## src/rtl/serial_arith_pkg.sv

```systemverilog
// serial_arith_pkg: shared FSM encoding and default width for the serial arithmetic blocks
package serial_arith_pkg;
   localparam int DEFAULT_WIDTH = 8;
   typedef enum logic [1:0] {
      IDLE  = 2'd0,
      SHIFT = 2'd1,
      FIN   = 2'd2
   } state_e;
endpackage

```

## src/rtl/serial_bit_sub.sv

```systemverilog
// serial_bit_sub: one-bit full subtractor cell (D = A - B - BIN)
module serial_bit_sub (
   input  logic A,
   input  logic B,
   input  logic BIN,
   output logic D,
   output logic BOUT
);
   assign D    = A ^ B ^ BIN;
   assign BOUT = (~A & B) | (~(A ^ B) & BIN);
endmodule

```

## src/rtl/serial_word_subtractor.sv

```systemverilog
// serial_word_subtractor: bit-serial unsigned A-B, LSB first, one result bit per clock
module serial_word_subtractor
   import serial_arith_pkg::*;
#(
   parameter int WIDTH = DEFAULT_WIDTH
) (
   input  logic             CLK,
   input  logic             RST,
   input  logic             START,
   input  logic [WIDTH-1:0] A,
   input  logic [WIDTH-1:0] B,
   output logic             BUSY,
   output logic             DONE,
   output logic [WIDTH-1:0] DIFF,
   output logic             BOUT,
   output logic             SOUT
);
   localparam logic [WIDTH-1:0] LAST = WIDTH'(WIDTH - 1);
   state_e state_q, state_d;
   logic [WIDTH-1:0] a_q, a_d, b_q, b_d, diff_q, diff_d, cnt_q, cnt_d;
   logic br_q, br_d, bout_q, bout_d, sout_q, sout_d, d, br_next;
   serial_bit_sub u_bit (
      .A   (a_q[0]),
      .B   (b_q[0]),
      .BIN (br_q),
      .D   (d),
      .BOUT(br_next)
   );
   always_ff @(posedge CLK) begin
      if (!RST) begin
         state_q <= IDLE;
         a_q     <= '0;
         b_q     <= '0;
         diff_q  <= '0;
         cnt_q   <= '0;
         br_q    <= 1'b0;
         bout_q  <= 1'b0;
         sout_q  <= 1'b0;
      end else begin
         state_q <= state_d;
         a_q     <= a_d;
         b_q     <= b_d;
         diff_q  <= diff_d;
         cnt_q   <= cnt_d;
         br_q    <= br_d;
         bout_q  <= bout_d;
         sout_q  <= sout_d;
      end
   end
   always_comb begin
      state_d = (state_q == IDLE)  ? (START ? SHIFT : IDLE) :
                (state_q == SHIFT) ? ((cnt_q == LAST) ? FIN : SHIFT) : IDLE;
   end
   // Results and borrow only move on SHIFT edges, so they hold through FIN and IDLE.
   always_comb begin
      a_d    = a_q;
      b_d    = b_q;
      diff_d = diff_q;
      cnt_d  = cnt_q;
      br_d   = br_q;
      bout_d = bout_q;
      sout_d = sout_q;
      if (state_q == IDLE && START) begin
         a_d   = A;
         b_d   = B;
         br_d  = 1'b0;
         cnt_d = '0;
      end else if (state_q == SHIFT) begin
         a_d    = a_q >> 1;
         b_d    = b_q >> 1;
         diff_d = {d, diff_q[WIDTH-1:1]};
         cnt_d  = cnt_q + 1'b1;
         br_d   = br_next;
         bout_d = br_next;
         sout_d = d;
      end
   end
   always_comb begin
      BUSY = (state_q != IDLE);
      DONE = (state_q == FIN);
   end
   assign DIFF = diff_q;
   assign BOUT = bout_q;
   assign SOUT = sout_q;
endmodule

```

## config.mk

```make
export PLATFORM = ihp-sg13g2
export DESIGN_NAME = serial_word_subtractor
export DESIGN_NICKNAME = d
export VERILOG_FILES = /design/src/rtl/serial_arith_pkg.sv /design/src/rtl/serial_bit_sub.sv /design/src/rtl/serial_word_subtractor.sv
export SDC_FILE = /design/constraint.sdc
export NUM_CORES = 1
export LEC_CHECK = 0
export BUFFER_PORTS_ARGS = -buffer_cell sg13g2_buf_2
export CORE_ASPECT_RATIO = 1.4
export CORE_UTILIZATION = 45
export CTS_BUF_LIST = sg13g2_buf_4
export CTS_CLUSTER_DIAMETER = 40
export DETAILED_ROUTE_END_ITERATION = 8
export GPL_ROUTABILITY_DRIVEN = 1
export GPL_TIMING_DRIVEN = 0
export PLACE_DENSITY = 0.69
export SLEW_MARGIN = 15
export SYNTH_ARGS = -nofsm -noshare
export SYNTH_HDL_FRONTEND = slang
export SYNTH_SLANG_ARGS = --single-unit
```

## constraint.sdc

```tcl
create_clock -name CLK -period 1 [get_ports CLK]
set_input_delay 0.1 -clock CLK [delete_from_list [all_inputs] [get_ports CLK]]
set_output_delay 0.1 -clock CLK [all_outputs]
set_load 0.02 [all_outputs]
```

==> results of run 1 <==
## power groups by stage
stage | combinational [mW] | clock [mW] | sequential (mW)
final | 0.288 | 0.675 | 2.04
after global routing | 0.317 | 0.776 | 2.04
after CTS | 0.275 | 0.703 | 2.04
after detailed placement | 0.264 | 0 | 2.06
after global placement | 0.252 | 0 | 2.06
after floorplan | 0.181 | 0 | 2.06
## through the flow
stage | area (sq um) | std cells
global placement | 3729 | 239
floorplan | 3456 | 209
finish | 4044 | 269
global route | 4044 | 269
CTS | 3988 | 264
detailed placement | 3794 | 248
## worst paths after layout
| path | slack [ns] | endpoint | cells past startpoint |
|---|---|---|---|
| min | 0.05 | a_q[7] | 3 |
| max reg2reg | 0.06 | b_q[6] | 7 |
| max | 0.06 | b_q[6] | 7 |
| min reg2reg | 0.30 | DIFF[0] | 2 |
## worst reg2reg max path, stage by stage (launching register included)
cell and delay [ns]:
dfrbpq_2 0.20, nor2b_2 0.09, buf_8 0.08, a21oi_2 0.09, buf_8 0.10, buf_4 0.12, nand2_2 0.07, a21oi_2 0.06
## logic make-up (layout without fill, tap and decap cells)
kind of cell | after synthesis | count (layout)
other | 1 | 36
buffers and inverters | 16 | 76
AND/OR/NAND/NOR | 65 | 65
flip-flops | 36 | 36
AO/OA/AOI/OAI | 46 | 46
XOR/XNOR | 10 | 10
## cells in the final DEF, fill, tap and decap left out, drive strengths merged
| cell | synthesis | routed |
|---|---|---|
| xor2 | 7 | 7 |
| a22oi | 15 | 15 |
| nand3 | 6 | 6 |
| nand4 | 2 | 2 |
| dfrbpq | 36 | 36 |
| nor4 | 1 | 1 |
| buf | 12 | 68 |
| inv | 4 | 8 |
| nand2b | 1 | 1 |
| and2 | 3 | 3 |
| o21ai | 4 | 4 |
| nor2 | 12 | 12 |
| xnor2 | 3 | 3 |
| tiehi | 1 | 36 |
| nor2b | 2 | 2 |
| nand2 | 36 | 36 |
| a21oi | 27 | 27 |
| and3 | 1 | 1 |
| nand3b | 1 | 1 |
## repair_timing
action | CTS | global route
cloned | 0 | 0
pin swaps | 2 | 3
setup buffers | 3 | 5
gates resized for setup | 7 | 5
setup endpoints to repair | 17 | 26
## layer usage
layer / vias up / track usage (%) / wire [um]
Metal4: 0 / 0 / 175
Metal2: 579 / 15.58 / 2959
Metal5: - / 0 / 0
Metal1: 778 / - / -
Metal3: 30 / 8.088 / 2125
## cell type report
cell class              instances  area, sq um
flip-flops and latches         36         1767
tie cells                      36        261.3
clock inverters                 4        21.77
inverters                       4        21.77
repair buffers                 47        431.8
fillers                       384         2890
plain buffers                  12        201.4
multi-input cells             121         1208
clock buffers                   9        130.6
## state kept, by name, summed over array words and instances (netlist names)
signal	count
br_q	1
b_q	8
state_q	2
DIFF	8
BOUT	1
a_q	8
cnt_q	8
==> summary.md, run 1 <==
| Metric | Value |
|---|---|
| Status | finished clean |
| Final core utilization | 58.32% |
| Largest net degree at the start of global routing | 9 |
| CTS Buf Count | 9 |
| Internal power | 2.493 mW |
| Avg Cell Area, Syn | 18.40 sq um |
| Clock network power share | 22.5% |
| Area Growth Syn to Fin | 26.29% |
| FMAX | 1069 MHz |
| Total detailed-routing wirelength | 5261 um |
| DP Worst Slack | -0.1585 ns |
| CP max FO | 8 |
| Reg-to-reg startpoint | state_q[0] |
| Hold-fix buffers, CTS | 0 |
| ANT cells | 0 |
| Site row count | 26 |
| Post-layout minimum cycle time | 0.9353 ns |
| Power share of the combinational group | 9.6% |
| Power density over the cells | 742.9 nW/um^2 |
| Count leader, synth | dfrbpq_1 |
| Via density | 5.156 |
| Initial DRC count | 98 |
| WS Path Type | flop to flop |
| Mapped Cells | 174 |
| CP Cell Sequence | nor2b_2, buf_8, a21oi_2, buf_8, buf_4, nand2_2, a21oi_2 |
| Core area | 6935 sq um |
| Crit path buf inv count | 3 |
| # setup viols final | 0 |
| Clock Sinks | 36 |
| Setup_tns | 0 ns |
| Worst-skew pair later-pin latency | 0.22 ns |
| Total chip power | 3.005 mW |
| Leak | 200.2 nW |
| Initial antenna violation count | 0 |
| Hold WS | 0.05032 ns |
| Fraction of the mapped netlist area in simple logic gates | 17.45% |
| Peak supply drop | 0.007919 V |
| Most frequently used flop master after synthesis | dfrbpq_1 |
| CP Data Required Time | 1.09 ns |
| Remaining Overflow, GRT | 0 |
| Tap cells | 0 |
| CP startpoint | state_q[0] |
| Hold Vio Cnt, Final | 0 |
| Slew margin rel. | 90.03% |
| Clock Tree Root | buf_4 |
| DRC | 0 |
| Top-area cell type share of the netlist area | 55.08% |
| RSZ-0062 raised after global routing | false |
| XOR/XNOR Fraction of Synth Area | 4.533% |
| Period utilization | 93.53% |
| Synth Warn # | 1 |
| Ports | 31 |
| Post-DP HPWL | 4022 um |
| Final Slew Violations | 0 |
| Largest cells by area after synthesis | dfrbpq_1 (55%), nand2_1 (5.9%), a22oi_1 (5.1%) |
| Via Count | 1387 |
| Crit path largest cell delay | 0.20 ns |
| Clock skew | 0.005713 ns |
| Final WS setup | 0.06471 ns |
| Vias in the first global route | 1432 |
| CP endpoint kind | flop |
| TritonRoute pass-1 iters | 4 |
| Nets@finish | 286 |
| Reg power frac | 67.9% |
| MaxCap Viol Count | 0 |
| Top delay family on crit path | buffers and inverters |
| Share of cells above drive strength 1 | 29.00% |
| Post-route ant nets | 0 |
| H-Tree Depth | 3 |
| Clock buffer depth | 2 |
| Cell taking the most area after synthesis | dfrbpq_1 |
| Die area | 14330 sq um |
| Worst Tran Pin Value | 0.2500 ns |
| Mux contribution to synthesized area | 0% |
| First-pass GRT wire length | 8596 um |
| Largest family of logic cells by synthesized area | simple AND/OR/NAND/NOR gates |
| Height of the die | 134.8 um |
| Worst hold path type | input pin to flop |
| Setup crit start kind | flop |
| Yosys reg bits | 36 |
| Initial Util | 46.18% |
| CP max stage cell | dfrbpq_2 |
| Post-synthesis compound-gate area fraction | 15.74% |
| Clock Pin Slew Worst Setup and Hold Paths | 0.04 ns |
| Register area share after synthesis | 55.08% |
| Sw power | 0.5110 mW |
| Cell variety after synth | 27 |
| Die width | 106.3 um |
| IO buf count | 30 |
| Max-fanout violation count | 0 |
| Hold Crit Start | A[7] |
| CTS tree | built |
| WL per Instance | 19.56 um |
| Mapped Area | 3202 sq um |
| Switching share of total power | 17.01% |
| GPL Wtd Cong | 0.4740 |
| Worst EP arrival | 1.03 ns |
| Commonest cells in the netlist | dfrbpq_1 (36), nand2_1 (26), a21oi_1 (16) |
| GRT Overall Usage | 5.704% |
Power figures use the tool's default switching activity.
==> run 2, diff against run 1 <==
--- a/config.mk
+++ b/config.mk
@@ -8,13 +8,14 @@
 export BUFFER_PORTS_ARGS = -buffer_cell sg13g2_buf_2
 export CORE_ASPECT_RATIO = 1.4
 export CORE_UTILIZATION = 45
-export CTS_BUF_LIST = sg13g2_buf_4
+export CTS_BUF_LIST = sg13g2_buf_16
 export CTS_CLUSTER_DIAMETER = 40
 export DETAILED_ROUTE_END_ITERATION = 8
 export GPL_ROUTABILITY_DRIVEN = 1
 export GPL_TIMING_DRIVEN = 0
-export PLACE_DENSITY = 0.69
+export PLACE_DENSITY = 0.7
 export SLEW_MARGIN = 15
 export SYNTH_ARGS = -nofsm -noshare
 export SYNTH_HDL_FRONTEND = slang
+export SYNTH_HIERARCHICAL = 1
 export SYNTH_SLANG_ARGS = --single-unit
==> run 2 against run 1 <==
Final area is 4.8% higher. First-iteration DRC count decreased by 36%. Clock skew down 0.0044 ns. Total power is 37% higher. Sequential power hardly changed. Sequential cell count is the same. Largest power group unchanged.
==> summary.md, run 2 <==
| Metric | Value |
|---|---|
| Worst hold path type | input pin to flop |
| Synth Warn # | 4 (+3) |
| IO buf count | 30 (unchanged) |
| GPL Wtd Cong | 0.4597 (-3.0%) |
| RSZ-0062 raised after global routing | false |
| Final WS setup | 0.06800 ns (+0.003296 ns) |
| Via density | 5.214 (+1.1%) |
| Tap cells | 0 (unchanged) |
| First-pass GRT wire length | 8661 um (+0.76%) |
| Clock Pin Slew Worst Setup and Hold Paths | 0.02 ns (-0.02 ns) |
| CP max stage cell | dfrbpq_2 |
| CTS Buf Count | 9 (unchanged) |
| WHS Path Cells | 3 (unchanged) |
| Post-Layout Cell Count | 266 (-1.1%) |
| Cells after DPL | 249 (+0.40%) |
| CTS tree | built |
| Most frequently used flop master after synthesis | dfrbpq_1 |
| Initial Util | 46.75% (+0.57 points) |
| Initial antenna violation count | 0 (unchanged) |
| DRC | 0 (unchanged) |
| Total chip power | 4.120 mW (+37%) |
| CP endpoint kind | flop |
| TritonRoute pass-1 iters | 4 (unchanged) |
| Share of cells above drive strength 1 | 23.31% (-5.7 points) |
| Die width | 104.6 um (-1.6%) |
| Power density over the cells | 972.2 nW/um^2 (+31%) |
| Initial DRC count | 63 (-36%) |
| Avg Cell Area, Syn | 17.45 sq um (-5.2%) |
| Top-area cell type share of the netlist area | 57.76% (+2.7 points) |
| Slew margin rel. | 92.34% (+2.3 points) |
| Remaining Overflow, GRT | 0 (unchanged) |
| XOR/XNOR Fraction of Synth Area | 4.754% (+0.22 points) |
| Commonest cells in the netlist | nand2_1 (41), dfrbpq_1 (36), a21oi_1 (27) |
| Die area | 13860 sq um (-3.3%) |
| Setup crit start kind | flop |
| Leak | 174.9 nW (-13%) |
| Count leader, synth | nand2_1 |
| Largest cells by area after synthesis | dfrbpq_1 (58%), nand2_1 (9.7%), a21oi_1 (8.0%) |
| Worst-skew pair later-pin latency | 0.16 ns (-0.06 ns) |
| Worst EP arrival | 0.96 ns (-0.07 ns) |
| Filler cells | 323 (-16%) |
| Cell taking the most area after synthesis | dfrbpq_1 |
| Setup_tns | 0 ns (unchanged) |
| Status | finished clean |
| R2R depth | 7 (unchanged) |
| Final Slew Violations | 0 (unchanged) |
| Most common cell after layout, fill and taps aside | nand2_1 |
| Core area | 6532 sq um (-5.8%) |
| Post-route ant nets | 0 (unchanged) |
| Cell variety after synth | 26 (-3.7%) |
| Mapped Cells | 175 (+0.57%) |
| CP max FO | 8 (unchanged) |
| R2R setup slack | 0.07 ns (about the same) |
| DP Worst Slack | -0.3648 ns (-0.2063 ns) |
| Largest net degree at the start of global routing | 9 (unchanged) |
| Clock skew | 0.001327 ns (-0.004386 ns) |
| Hold Vio Cnt, Final | 0 (unchanged) |
| Peak supply drop | 0.005691 V (-28%) |
| Largest family of logic cells by synthesized area | simple AND/OR/NAND/NOR gates |
| # setup viols final | 0 (unchanged) |
| H-Tree Depth | 3 (unchanged) |
| FMAX | 1073 MHz (+0.35%) |
| Crit path buf inv count | 4 (+1) |
| Fraction of the mapped netlist area in simple logic gates | 18.96% (+1.5 points) |
| Hold Crit Start | A[7] |
| GRT Overall Usage | 5.864% (+0.16 points) |
| Max-fanout violation count | 0 (unchanged) |
| R2r endpoint | DIFF[2] |
| Height of the die | 132.5 um (-1.7%) |
| Most frequent cells in the layout | nand2_1 (40), tiehi (36), buf_2 (35) |
| Hold WS | 0.1172 ns (+0.06690 ns) |
| Post-layout minimum cycle time | 0.9320 ns (-0.003296 ns) |
| CP Data Required Time | 1.03 ns (-0.06 ns) |
| Worst Tran Pin Value | 0.1921 ns (-0.05788 ns) |
| Post-synthesis compound-gate area fraction | 13.77% (-2.0 points) |
| Clock buffer depth | 2 (unchanged) |
| Clock Tree Root | buf_16 |
| WS Path Type | flop to flop |
| Mapped Area | 3054 sq um (-4.6%) |
| MaxCap Viol Count | 0 (unchanged) |
| Nets@finish | 283 (-1.0%) |
| WHS Endpoint | a_q[7] |
| Reg-to-reg startpoint | state_q[0] |
| Site row count | 25 (-3.8%) |
| Ports | 31 (unchanged) |
| Post-DP HPWL | 4042 um (+0.48%) |
| Clock Sinks | 36 (unchanged) |
| Mux contribution to synthesized area | 0% (unchanged) |
| WL per Instance | 20.60 um (+5.3%) |
| Top delay family on crit path | buffers and inverters |
| Crit path largest cell delay | 0.20 ns (about the same) |
| Vias in the first global route | 1399 (-2.3%) |
| Area Growth Syn to Fin | 38.80% |
| Register area share after synthesis | 57.76% (+2.7 points) |
| ANT cells | 0 (unchanged) |
| CP Cell Sequence | nor2b_2, buf_8, buf_8, buf_8, buf_8, nand2_1, a21oi_1 |
| Total detailed-routing wirelength | 5479 um (+4.1%) |
| Yosys reg bits | 36 (unchanged) |
| Period utilization | 93.20% (-0.33 points) |
| Via Count | 1387 (unchanged) |
| Critical Path Most Common Cell | buf_8 |
-- run 2: worst min-delay path: cells and delay by family --
| family | cells | cell delay, ns |
|---|---|---|
| buf+inv | 1 | 0.06 |
| compound gates | 1 | 0.05 |
| simple gates | 1 | 0.03 |
-- run 2: power by group --
| part | switching (mW) | internal (mW) |
|---|---|---|
| Clock | 0.490 | 1.32 |
| Sequential | 0.0216 | 2.02 |
| Combinational | 0.141 | 0.130 |
| Total | 0.652 | 3.47 |
-- run 2: repair_timing --
action                     4_1_cts  5_1_grt
hold buffers                     0        0
setup endpoints to repair       27       26
pin swaps                        1        1
gates resized for setup         11       16
setup buffers                    3        1
-- run 2: stage by stage --
stage	cell area, sq um	utilization [%]
detailed placement	3645	55.81
global placement	3580	54.81
global route	4238	64.89
CTS	4135	63.31
floorplan	3308	-
finish	4238	64.89
-- run 2: cell families after synthesis --
| logic type | after synthesis |
|---|---|
| AO/OA/AOI/OAI | 43 |
| flip-flops | 36 |
| AND/OR/NAND/NOR | 72 |
| XOR/XNOR | 10 |
| buffers and inverters | 13 |
| other | 1 |
-- run 2: final cells by class --
class	instances	area, sq um	share of cell area, %
Clock buffer	9	408.2	9.632
Multi-Input combinational cell	125	1159	27.35
Buffer	11	150.6	3.553
Sequential cell	36	1767	41.70
Clock inverter	4	21.77	0.5137
Tie cell	36	261.3	6.164
Inverter	2	10.89	0.2568
Timing Repair Buffer	43	459.0	10.83
-- run 2: worst max-delay path by stage --
stage	start	endpoint	slack, ns	cells after the start
2_1_floorplan	state_q[0]	cnt_q[5]	0.17	5
3_3_place_gp	state_q[0]	DIFF[2]	0.06	5
3_5_place_dp	state_q[0]	DIFF[7]	-0.36	7
4_1_cts	state_q[0]	a_q[1]	-0.0003	6
5_1_grt	state_q[0]	a_q[1]	0.008	7
6_report	state_q[0]	DIFF[2]	0.07	7
-- run 2: metal layers --
metal | vias up | share of wire (%) | wire (um) | track usage, %
Metal5 | - | 0 | 0 | 0
Metal2 | 599 | 58 | 3180 | 15.79
Metal4 | 0 | 1.2 | 65 | 0
Metal3 | 19 | 41 | 2233 | 8.538
Metal1 | 769 | - | - | -
